`src/rtl/pc_ctrl_seq.sv`:
```
// Purpose : four-phase sequencer owning the PC; decodes ir into registered datapath controls.
// Latency : 4 cycles per instruction (FETCH, DECODE, EXEC, WB); new pc visible the cycle after WB.
// Backpr. : none; free-running until MAX_INSNS retire, then parks in HALT until rst.
//
// Ports:
//   clk, rst          clock, synchronous active-high reset
//   ins               fetched instruction for the current pc (combinational from yIF)
//   imm, jTarget      sign-extended immediate and jump field from yID
//   zero              ALU zero flag from yEX, sampled at end of EXEC
//   pc, ir            current PC and latched instruction
//   RegWrite/MemWrite write strobes, high only during WB
//   ALUSrc, MemRead, Mem2Reg, op   datapath selects and ALU operation
//   phase             0 FETCH, 1 DECODE, 2 EXEC, 3 WB (HALT reads 0)
//   insCount, halted  retired count (saturating) and halt flag
module pc_ctrl_seq #(
  parameter logic [31:0] ENTRY     = 32'h28,
  parameter int          MAX_INSNS = 43
) (
  input  logic        clk,
  input  logic        rst,
  input  logic [31:0] ins,
  input  logic [31:0] imm,
  input  logic [25:0] jTarget,
  input  logic        zero,
  output logic [31:0] pc,
  output logic [31:0] ir,
  output logic        RegWrite,
  output logic        MemWrite,
  output logic        ALUSrc,
  output logic        MemRead,
  output logic        Mem2Reg,
  output logic [2:0]  op,
  output logic [1:0]  phase,
  output logic [15:0] insCount,
  output logic        halted
);

  typedef enum logic [2:0] {
    S_FETCH  = 3'd0,
    S_DECODE = 3'd1,
    S_EXEC   = 3'd2,
    S_WB     = 3'd3,
    S_HALT   = 3'd4
  } state_t;

  localparam logic [15:0] MAX_CNT = 16'(MAX_INSNS);

  state_t state;

  // Write intents captured at DECODE; only exposed on the strobes during WB.
  logic wr_reg_q, wr_mem_q;
  logic is_beq_q, is_jal_q, zero_q;

  // Combinational decode of the latched instruction
  logic       dec_regwrite, dec_memwrite, dec_alusrc, dec_memread, dec_mem2reg;
  logic       dec_beq, dec_jal;
  logic [2:0] dec_op;

  always_comb begin
    dec_regwrite = 1'b0;
    dec_memwrite = 1'b0;
    dec_alusrc   = 1'b1;
    dec_op       = 3'b010;
    dec_memread  = 1'b0;
    dec_mem2reg  = 1'b0;
    dec_beq      = 1'b0;
    dec_jal      = 1'b0;
    case (ir[6:0])
      7'h33: begin
        dec_regwrite = 1'b1;
        dec_alusrc   = 1'b0;
        if (ir[14:12] == 3'b111)                  dec_op = 3'b000;
        else if (ir[14:12] == 3'b110)             dec_op = 3'b001;
        else if (ir[14:12] == 3'b000 && ir[30])   dec_op = 3'b110;
        else                                      dec_op = 3'b010;
      end
      7'h13: dec_regwrite = 1'b1;
      7'h03: begin
        dec_regwrite = 1'b1;
        dec_memread  = 1'b1;
        dec_mem2reg  = 1'b1;
      end
      7'h23: dec_memwrite = 1'b1;
      7'h63: begin
        dec_alusrc = 1'b0;
        dec_op     = 3'b110;
        // only funct3 000 redirects; other branch flavours fall through
        dec_beq    = (ir[14:12] == 3'b000);
      end
      7'h6F: dec_jal = 1'b1;
      default: ;
    endcase
  end

  // Next-PC arithmetic; bit 28 is always cleared on the new PC.
  logic [31:0] br_off, j_off, pc_off, pc_sum, pc_next;
  logic [15:0] cnt_inc;

  always_comb begin
    br_off = imm << 1;
    j_off  = {6'b0, jTarget} << 2;
    if (is_beq_q && zero_q) pc_off = br_off;
    else if (is_jal_q)      pc_off = j_off;
    else                    pc_off = 32'd4;
    pc_sum  = pc + pc_off;
    pc_next = {pc_sum[31:29], 1'b0, pc_sum[27:0]};
    cnt_inc = (insCount == 16'hFFFF) ? insCount : insCount + 16'd1;
  end

  always_ff @(posedge clk) begin
    if (rst) begin
      state    <= S_FETCH;
      pc       <= ENTRY;
      ir       <= 32'd0;
      phase    <= 2'd0;
      insCount <= 16'd0;
      halted   <= 1'b0;
      RegWrite <= 1'b0;
      MemWrite <= 1'b0;
      ALUSrc   <= 1'b1;
      op       <= 3'b010;
      MemRead  <= 1'b0;
      Mem2Reg  <= 1'b0;
      wr_reg_q <= 1'b0;
      wr_mem_q <= 1'b0;
      is_beq_q <= 1'b0;
      is_jal_q <= 1'b0;
      zero_q   <= 1'b0;
    end else begin
      case (state)
        S_FETCH: begin
          ir    <= ins;
          state <= S_DECODE;
          phase <= 2'd1;
        end
        S_DECODE: begin
          ALUSrc   <= dec_alusrc;
          op       <= dec_op;
          MemRead  <= dec_memread;
          Mem2Reg  <= dec_mem2reg;
          wr_reg_q <= dec_regwrite;
          wr_mem_q <= dec_memwrite;
          is_beq_q <= dec_beq;
          is_jal_q <= dec_jal;
          state    <= S_EXEC;
          phase    <= 2'd2;
        end
        S_EXEC: begin
          zero_q   <= zero;
          RegWrite <= wr_reg_q;
          MemWrite <= wr_mem_q;
          state    <= S_WB;
          phase    <= 2'd3;
        end
        S_WB: begin
          RegWrite <= 1'b0;
          MemWrite <= 1'b0;
          MemRead  <= 1'b0;
          pc       <= pc_next;
          insCount <= cnt_inc;
          phase    <= 2'd0;
          if (MAX_INSNS != 0 && cnt_inc == MAX_CNT) begin
            state  <= S_HALT;
            halted <= 1'b1;
          end else begin
            state  <= S_FETCH;
          end
        end
        S_HALT: begin
          // terminal: everything frozen, strobes already cleared on WB exit
          phase    <= 2'd0;
          RegWrite <= 1'b0;
          MemWrite <= 1'b0;
          MemRead  <= 1'b0;
        end
        default: begin
          state <= S_FETCH;
          phase <= 2'd0;
        end
      endcase
    end
  end

endmodule

```
`config.mk`:
```
export PLATFORM = ihp-sg13g2
export DESIGN_NAME = pc_ctrl_seq
export DESIGN_NICKNAME = d
export VERILOG_FILES = /design/src/rtl/pc_ctrl_seq.sv
export SDC_FILE = /design/constraint.sdc
export NUM_CORES = 1
export LEC_CHECK = 0
export ABC_AREA = 1
export BUFFER_PORTS_ARGS = -buffer_cell sg13g2_buf_2
export CORE_MARGIN = 20
export CORE_UTILIZATION = 35
export CTS_CLUSTER_SIZE = 7
export DETAILED_ROUTE_END_ITERATION = 10
export GPL_ROUTABILITY_DRIVEN = 0
export GPL_TIMING_DRIVEN = 1
export PLACE_DENSITY = 0.58
export RECOVER_POWER = 100
export SYNTH_ARGS = -nofsm -noshare
export SYNTH_HDL_FRONTEND = slang
export SYNTH_SLANG_ARGS = --single-unit
```
`constraint.sdc`:
```
create_clock -name clk -period 3.25 [get_ports clk]
set_input_delay 0 -clock clk [delete_from_list [all_inputs] [get_ports clk]]
set_output_delay 0 -clock clk [all_outputs]
set_load 0.02 [all_outputs]
```
== Word-level counts from Yosys, hierarchy flattened ==
Index checks and enable logic that the tools add are counted.
Operators by class
  $add $sub $neg: 2
  eq/ne operators: 14
  mux-type cells: 19
  reductions and logical operators: 10
Operator list (number)
  $add A32 B32 Y32: 1
  $mux W32: 1
  $mux W28: 1
  $add A16 B1 Y16 const B: 1
  $eq A16 B16 Y1 const B: 1
  $eq A16 B6 Y1 const B: 1
  $mux W16: 1
  $pmux W3 S5: 1
  $eq A7 B6 Y1 const B: 2
  $eq A7 B7 Y1 const B: 2
  $mux W3: 4
  $eq A3 B3 Y1 const B: 3
  $eq A7 B2 Y1 const B: 1
  $eq A7 B5 Y1 const B: 1
  $eq A3 B2 Y1 const B: 2
  $logic_not A3 Y1: 2
  $mux W1: 6
  $pmux W1 S2: 3
  $pmux W2 S3: 1
  $pmux W3 S2: 1
  $reduce_bool A2 Y1: 2
  $reduce_or A2 Y1: 2
  $eq A3 B1 Y1 const B: 1
  $reduce_or A3 Y1: 1
  2 further kinds: 3
Storage, ports and cells
  bits in registers: 98
  output and inout port bits: 91
  logic and storage cells: 62

== Depth between registers and ports, before layout ==
Gate-level depths: netlist (run 1).
  depth in word-level cells: 6
  depth in mapped cells: 40
  mapped depth without buffers: 39

== Worst setup path after synthesis (run 1) ==
No wires, ideal clock.
  kind: register -> register
  start: reg is_beq_q
  end: reg pc[31]
  setup time: 118 ps
  arrival: 2208 ps
  setup slack: 924 ps
  stages on the path, launching flop included: 40
  path buffers: 1
  clock period less this slack: 2326 ps
  path through: dfrbpq_1 -> nand2_2 -> buf_8 -> nand3_1 -> nand2_1 -> nand2_2 -> nand2_2 -> o21ai_1 -> nand2_2 -> nand2_2 -> nand2_2 -> nand2_2 -> nand2_2 -> nand2_2 -> nand2_2 -> nand2_2 -> nand3_1 -> nand2_2 -> (+4 left out) -> nand2_2 -> nand2_2 -> nand2_2 -> nand2_2 -> nand2_2 -> nand2_2 -> nand2_2 -> nand2_2 -> nand2_2 -> nand2_2 -> nand2_2 -> nand2_2 -> nand3_1 -> nand2_2 -> nand2_2 -> nand2b_2 -> nor2b_2 -> nor2b_2
Between the ends
  longest elaborated chain between the ends: 3
Ends and longest elaborated chain
  from (decl): line 52  | logic is_beq_q, is_jal_q, zero_q;
  from (signal assigned): line 143  | is_beq_q <= dec_beq;
  $logic_and A1 B1 Y1: line 102  | if (is_beq_q && zero_q) pc_off = br_off;
  $mux W32: line 102
  $add A32 B32 Y32: line 105  | pc_sum = pc + pc_off;
  to (signal assigned): line 159  | pc <= pc_next;
  to (decl): line 25  | output logic [31:0] pc,
No other way between the ends.
A chain may end at the register's enable or synchronous reset.

== Final worst setup path (run 1) ==
Same ends and word-level chain as after synthesis.

==> results of run 1 <==
## registers in the layout, summed over array words and instances, names as in the netlist, 2 cells and up
| signal | count |
|---|---|
| insCount | 16 |
| ir | 32 |
| op | 3 |
| pc | 30 |
| phase | 2 |
| state | 3 |
## Yosys cell counts, drive strengths merged
master and instances:
or2 15, a21oi 110, dfrbpq 97, tiehi 1, nor4 1, nand3 45, nand2 113, nor2b 5
xor2 16, nand4 6, tielo 1, nand2b 12, and2 3, a22oi 1, inv 120, xnor2 18
a221oi 7, nor3 16, buf 40, and3 1, nor2 45, o21ai 101
## cells in the final DEF, fill, tap and decap left out, drive strengths merged, types with 2 or more instances in the layout
master         n
a21oi        110
a221oi         7
and2           3
buf          245
dfrbpq        97
dlygate4sd3   35
inv          135
nand2        113
nand2b        12
nand3         45
nand4          6
nor2          45
nor2b          5
nor3          16
o21ai        101
or2           15
tiehi         97
tielo          2
xnor2         18
xor2          16
## per-stage QoR
step	setup slack [ps]	hold WS (ps)	std cells
detailed placement	499	181	1059
CTS	466	102	1126
global placement	571	179	1059
global route	106	146	1126
finish	432	105	1126
floorplan	924	99.5	871
## worst max-delay path by stage
stage          startpoint  endpoint  slack [ps]  cells past startpoint
2_1_floorplan    is_beq_q    pc[31]         920                     39
3_3_place_gp     is_beq_q    pc[31]         570                     36
3_5_place_dp     is_beq_q    pc[31]         500                     36
4_1_cts          is_beq_q    pc[31]         470                     36
5_1_grt          is_beq_q    pc[31]         110                     36
6_report         is_beq_q    pc[31]         430                     36
## area by class of cell
class | count | area [um^2]
fillers | 1840 | 15400
multi-input cells | 515 | 4770
flip-flops and latches | 97 | 4750
repair buffers | 263 | 2390
clock buffers | 17 | 749
tie cells | 99 | 719
inverters | 120 | 660
clock inverters | 15 | 81.6
## layer usage
layer | vias up | share of wire, % | wire length (um) | track usage, %
Metal5 | - | 0 | 0 | 0
Metal4 | 0 | 1.4 | 345 | 0.0685
Metal3 | 62 | 48 | 11500 | 12.1
Metal2 | 2491 | 51 | 12300 | 16.6
Metal1 | 3175 | - | - | -
## timing repair
action / CTS / global route
hold buffers: 35 / 0
endpoints found under the hold margin: 39 / 0
endpoints found under the setup margin: 0 / 0
## power groups by stage
stage          clock [W]  combinational [W]  sequential [W]
2_1_floorplan          0           0.000165         0.00177
3_3_place_gp           0           0.000325         0.00174
3_5_place_dp           0           0.000326         0.00174
4_1_cts          0.00116           0.000353         0.00173
5_1_grt          0.00121           0.000379         0.00174
6_report         0.00113           0.000340         0.00173
## cell families (layout without fill, tap and decap cells)
logic type | Yosys count | count (layout) | synth area share, %
AND/OR/NAND/NOR | 262 | 262 | 21.4
buffers and inverters | 160 | 415 | 9.43
flip-flops | 97 | 97 | 45.0
other | 2 | 99 | 0.138
AO/OA/AOI/OAI | 219 | 219 | 19.3
XOR/XNOR | 34 | 34 | 4.68
## worst max-delay path: cells and delay by family, from the launching register on
kind / cells / cell delay, ps
AOI/OAI and AO/OA: 1 / 170
xor gates and xnor gates: 1 / 190
buffers and inverters: 1 / 170
DFF: 1 / 210
and+or+nand+nor: 33 / 1970
==> summary.txt, run 1 <==
Worst hold path
  – Hold path depth: 5
  – Hold_sp: imm[28]
  – Worst Hold Class: in2reg
  – Worst Hold Path EP: pc[29]

Floorplanning
  – Starting Density: 35.8%
  – Die X: ~210 um
  – Die height: 214 um
  – Core ar.: roughly 29,000 um^2
  – Die area: between 40,000 and 50,000 um^2
  – # rows: 45
  – N_taps: 0
  – # IOs: about 180

GRT
  – First-pass GRT wire length: approximately 37 mm
  – Global Route Usage Sum: 7.08%
  – Initial antenna violation count: 0
  – Grt total ovfl: 0
  – Pin count of the biggest net entering global routing: 17
  – Vias in the first global route: 5,959

Critical path
  – R2R setup slack: between 400 and 500 ps
  – Worst path max stage delay: approximately 210 ps
  – Crit path required time: about 3400 ps
  – Worst Path Max Fanout: 8
  – CP most frequent cell: nand2_2
  – Critical Path Sink Type: flop
  – Worst path slowest cell: dfrbpq_1
  – Worst EP arrival: 3000 ps
  – Crit Reg-Reg Startpoint: is_beq_q
  – Reg2Reg Depth: 36
  – WS Path Type: reg2reg
  – R2R Path End: pc[31]
  – Startpoint Class: flop

Timing
  – Slew Limit Headroom: between 80% and 90%
  – Worst Tran Pin Value: approximately 470 ps
  – Max-fanout violation count: 1
  – Setup Total Neg Slack: 0 ps
  – Fmax: between 300 and 400 MHz
  – Tcrit/Tclk final: 86.7%
  – Final-report hold violation count: 0
  – Fin Clk Skew: ~3.2 ps
  – Final setup vio count: 0
  – Max-slew violations: 0
  – RSZ-0062 raised after global routing: no
  – Final worst path period need: around 2800 ps

Layout
  – Ant. Diodes: 0
  – Share of cells above drive strength 1: 12.9%
  – Final core occ: between 40% and 50%
  – Nets: approximately 1,200
  – Final Cell Area: 14,100 um^2
  – Area Growth Syn to Fin: 33.8%

Pwr
  – Max VDD drop: 2.59 mV
  – Sequential group share of total power: 54.0%
  – Power per cell area: about 230 nW/um^2
  – Pint: around 0.0026 W
  – Switching power: 0.000614 W
  – Sw Share: 19.2%
  – Combinational share of power: between 10% and 20%
  – Total chip power: ~0.0032 W
  – Static Leak: 1020 nW
  – Clk pwr share: around a third

Clock tree
  – Latest clock arrival within the worst-skew pair: approximately 300 ps
  – Root buf cell: buf_8
  – Clock Path Buffers: 2
  – CTS tree: built
  – Total CTS buffers: 17
  – CTS HTree Levels: 4
  – Clock sink count: between 90 and 100
  – Post_cts resized: 0
  – # Post-CTS Setup Buffers: 0
  – Clk slew on worst S/H paths: 30 ps

Routing
  – Remaining DRCs: 0
  – Vias/cell: just over 5
  – DR iter-0 viols: about 160
  – Vias: 5,728
  – Drt total wl: ~24 mm
  – DRT antenna net count: 0
  – Avg WL per Cell: about 22 um
  – Drt first pass iters: 4

Yosys
  – Synth top area share: a little under half
  – Post-Syn Area: approximately 11,000 um^2
  – Distinct cells, synth: 32
  – Number of synthesis warnings: 1
  – Synth top area cells: dfrbpq_1 45%, a21oi_1 9.3%, o21ai_1 8.7%
  – Mean post-synth cell area: roughly 14 um^2
  – Gate Count Post-Synth: between 700 and 800
  – Seq/Total Area, Yosys: between 40% and 50%
  – Area leader, netlist: dfrbpq_1
  – Register bit total from synthesis: 97

Place
  – Port Buf Inserts: 180
  – Detailed placer's ending HPWL: approximately 19 mm
  – Cell Area, Placed: approximately 13,000 um^2

Run status
  – Run status: complete, but fails checks
  – Failing checks: fanout limit

Flow run
  – Max-Cap Viols: 0
(Power assumes the default switching activity.)
==> run 2, diff against run 1 <==
--- a/config.mk
+++ b/config.mk
@@ -5,15 +5,16 @@
 export SDC_FILE = /design/constraint.sdc
 export NUM_CORES = 1
 export LEC_CHECK = 0
-export ABC_AREA = 1
 export BUFFER_PORTS_ARGS = -buffer_cell sg13g2_buf_2
+export CELL_PAD_IN_SITES_DETAIL_PLACEMENT = 1
+export CELL_PAD_IN_SITES_GLOBAL_PLACEMENT = 1
 export CORE_MARGIN = 20
 export CORE_UTILIZATION = 35
 export CTS_CLUSTER_SIZE = 7
 export DETAILED_ROUTE_END_ITERATION = 10
 export GPL_ROUTABILITY_DRIVEN = 0
 export GPL_TIMING_DRIVEN = 1
-export PLACE_DENSITY = 0.58
+export PLACE_DENSITY = 0.72
 export RECOVER_POWER = 100
 export SYNTH_ARGS = -nofsm -noshare
 export SYNTH_HDL_FRONTEND = slang
==> run 2 against run 1 <==
  * The flow still finishes with violations (fanout limit)
  * Die area increased by 4.5%
  * Largest cell class unchanged
  * Final cell count decreased by 0.36%
  * Critical path depth decreased by 20
  * Largest power group unchanged
  * First-iteration DRC count increased by 37%
  * Combinational power decreased by 28%
  * Hold slack got worse by 28 ps
  * Highest routed layer unchanged
==> summary.txt, run 2 <==
Run status
  – Run status: complete, but fails checks
  – Failing checks: fanout limit

Pwr
  – Combinational share of power: ~8%
  – Clk pwr share: between 30% and 40%
  – Max VDD drop: 3.20 mV
  – Sw Share: between 15 and 20%
  – Static Leak: roughly 980 nW
  – Switching power: 0.000553 W
  – Pint: 0.00251 W
  – Power per cell area: roughly 210 nW/um^2
  – Total chip power: just over 0.003 W
  – Sequential group share of total power: between 50% and 60%

Yosys
  – Gate Count Post-Synth: a little under 800
  – Cell with the most instances after synthesis: nand2_1
  – Synth top cells by count: 112 x nand2_1, 97 x dfrbpq_1, 83 x a21oi_1
  – Number of synthesis warnings: 1
  – Synth top area share: roughly 43%
  – Distinct cells, synth: 40
  – Post-synth top flop: dfrbpq_1
  – Post-Syn Area: around 11,000 um^2
  – Synth top area cells: dfrbpq_1 43%, nand2_1 7.3%, a21oi_1 6.8%
  – Seq/Total Area, Yosys: 42.7%
  – Area leader, netlist: dfrbpq_1
  – Register bit total from synthesis: a little under 100
  – Mean post-synth cell area: roughly 14 um^2

Clock tree
  – Latest clock arrival within the worst-skew pair: 300 ps
  – Clock Path Buffers: 2
  – Clock sink count: just under 100
  – CTS HTree Levels: 4
  – # Post-CTS Setup Buffers: 0
  – CTS tree: built
  – Total CTS buffers: 17
  – Clk slew on worst S/H paths: about 30 ps
  – Root buf cell: buf_8

Critical path
  – R2R Path End: pc[22]
  – Worst Path Max Fanout: 7
  – Startpoint Class: flop
  – Worst EP arrival: between 3000 and 4000 ps
  – Critical Path Sink Type: flop
  – CP Launch Point: zero_q
  – WS Path Type: reg2reg
  – Crit Reg-Reg Startpoint: zero_q
  – Reg2Reg Depth: 16
  – Crit path required time: approximately 3400 ps
  – Critical Path Sink: pc[22]
  – R2R setup slack: approximately 300 ps

Floorplanning
  – # rows: 46
  – Starting Density: 36.0%
  – Die X: ~220 um
  – # IOs: 184
  – N_taps: 0
  – Die area: roughly 48,000 um^2
  – Die height: between 200 and 250 um
  – Core ar.: around 31,000 um^2

Routing
  – Drt first pass iters: 4
  – Vias: just over 6,000
  – DRT antenna net count: 0
  – Uppermost routed layer: Metal4
  – Routed length on Metal2: about 15 mm
  – Remaining DRCs: 0
  – DR iter-0 viols: between 200 and 250
  – Vias/cell: about 5.4
  – Metal3 Wirelength: 13.4 mm
  – Drt total wl: 29.1 mm
  – Metal4 wire len: ~370 um
  – Avg WL per Cell: about 26 um

Place
  – Detailed placer's ending HPWL: ~23 mm
  – Port Buf Inserts: 180

Layout
  – Multi-input logic area: about 5800 um^2
  – Most common cell after layout, fill and taps aside: buf_1
  – Max reg flops: 32
  – Largest regs: ir: 32 flops, pc: 30 flops, insCount: 16 flops
  – Area Growth Syn to Fin: 31.7%
  – Nets: 1,202
  – Ant. Diodes: 0
  – Share of cells above drive strength 1: a little over a tenth
  – Largest Register: ir
  – Fillers: between 2,000 and 2,500
  – Register area: roughly 4800 um^2
  – Commonest non-fill, non-tap cells in the layout: 141 x buf_1, 113 x nand2_1, 97 x dfrbpq_1, 97 x tiehi, 90 x buf_2

Timing
  – Max-slew violations: 0
  – RSZ-0062 raised after global routing: no
  – Tcrit/Tclk final: about nine tenths
  – Final worst path period need: between 2000 and 3000 ps
  – Fmax: 339 MHz
  – Max-fanout violation count: 1
  – Slew Limit Headroom: about four fifths
  – Final setup vio count: 0
  – Setup Total Neg Slack: 0 ps
  – Fin Clk Skew: slightly below 6 ps
  – Final-report hold violation count: 0
  – Worst Tran Pin Value: slightly above 500 ps

Flow run
  – Max-Cap Viols: 0

GRT
  – Grt total ovfl: 0
  – Vias in the first global route: around 6,700
  – First-pass GRT wire length: 45.1 mm
  – Initial antenna violation count: 0
  – Pin count of the biggest net entering global routing: 17
  – Global Route Usage Sum: slightly above 8%

Worst hold path
  – Worst Hold Class: in2reg
## run 2: cell count changes after synthesis, sizes merged, moves of 20 or more
| cell | before | now |
|---|---|---|
| o21ai | 101 | 49 |
| inv | 120 | 21 |
| and2 | 3 | 23 |
| nor2 | 45 | 80 |
| a21oi | 110 | 86 |
## run 2: routing by layer
| layer | GRT usage [%] | up-vias |
|---|---|---|
| Metal1 | - | 3307 |
| Metal2 | 19.7 | 2726 |
| Metal3 | 13.4 | 54 |
| Metal4 | 0.138 | 0 |
| Metal5 | 0 | - |
## run 2: cells by family after synthesis
logic type             count (synthesis)  synth area share (%)
AO/OA/AOI/OAI                        167                  14.6
flip-flops                            97                  42.7
AND/OR/NAND/NOR                      383                  30.0
multiplexers                           9                  1.47
buffers and inverters                 77                  5.30
XOR/XNOR                              44                  5.74
other                                  2                 0.130
## run 2: final cells by class
type / instances / share of cell area [%]
clock buffer: 17 / 5.11
sequential: 97 / 32.4
tie: 99 / 4.90
clock inverter: 15 / 0.557
inverter: 21 / 0.780
multi-input combinational: 603 / 39.3
timing repair buffer: 270 / 16.9
## run 2: critical path: stages (launching register included)
cell and delay [ps]:
dfrbpq_1 260, and2_1 210, buf_1 190, o21ai_1 220
nor2_1 120, nand3b_1 110, a22oi_1 90, nor4_2 220
o21ai_1 200, a221oi_1 290, o21ai_1 120, a21o_1 140
a21oi_1 150, nor2b_2 60, o21ai_1 110, mux2_1 190
mux2_1 130
## run 2: worst min path at each step
stage	start	endpoint	slack (ps)	cells after the start
detailed placement	ins[24]	ir[24]	180	3
global route	imm[30]	pc[31]	70	4
global placement	ins[10]	ir[10]	170	3
floorplan	ins[0]	ir[0]	110	2
CTS	imm[1]	pc[2]	70	5
finish	imm[1]	pc[2]	80	5
## run 2: power by group through the flow
stage	Sequential, W	Combinational (W)	Clock [W]
after global placement	0.00170	0.000217	0
final	0.00168	0.000246	0.00114
after floorplan	0.00171	0.0000975	0
after CTS	0.00168	0.000250	0.00116
after global routing	0.00169	0.000275	0.00122
after detailed placement	0.00170	0.000219	0
## run 2: timing repair
item                      in CTS  in global routing
resized for setup              0                  0
hold endpoints to repair      36                  0
hold buffers                  39                  0
## run 2: stage by stage
| step | cells | utilization (%) | hold slack, ps | instance area [um^2] | setup slack (ps) |
|---|---|---|---|---|---|
| finish | 1122 | 47.3 | 77.1 | 14700 | 304 |
| CTS | 1122 | 47.9 | 74.3 | 14800 | 327 |
| global route | 1122 | 47.3 | 71.8 | 14700 | 29.9 |
| floorplan | 876 | - | 106 | 11800 | 966 |
| detailed placement | 1051 | 43.2 | 176 | 13400 | 341 |
| global placement | 1051 | 43.2 | 172 | 13400 | 409 |
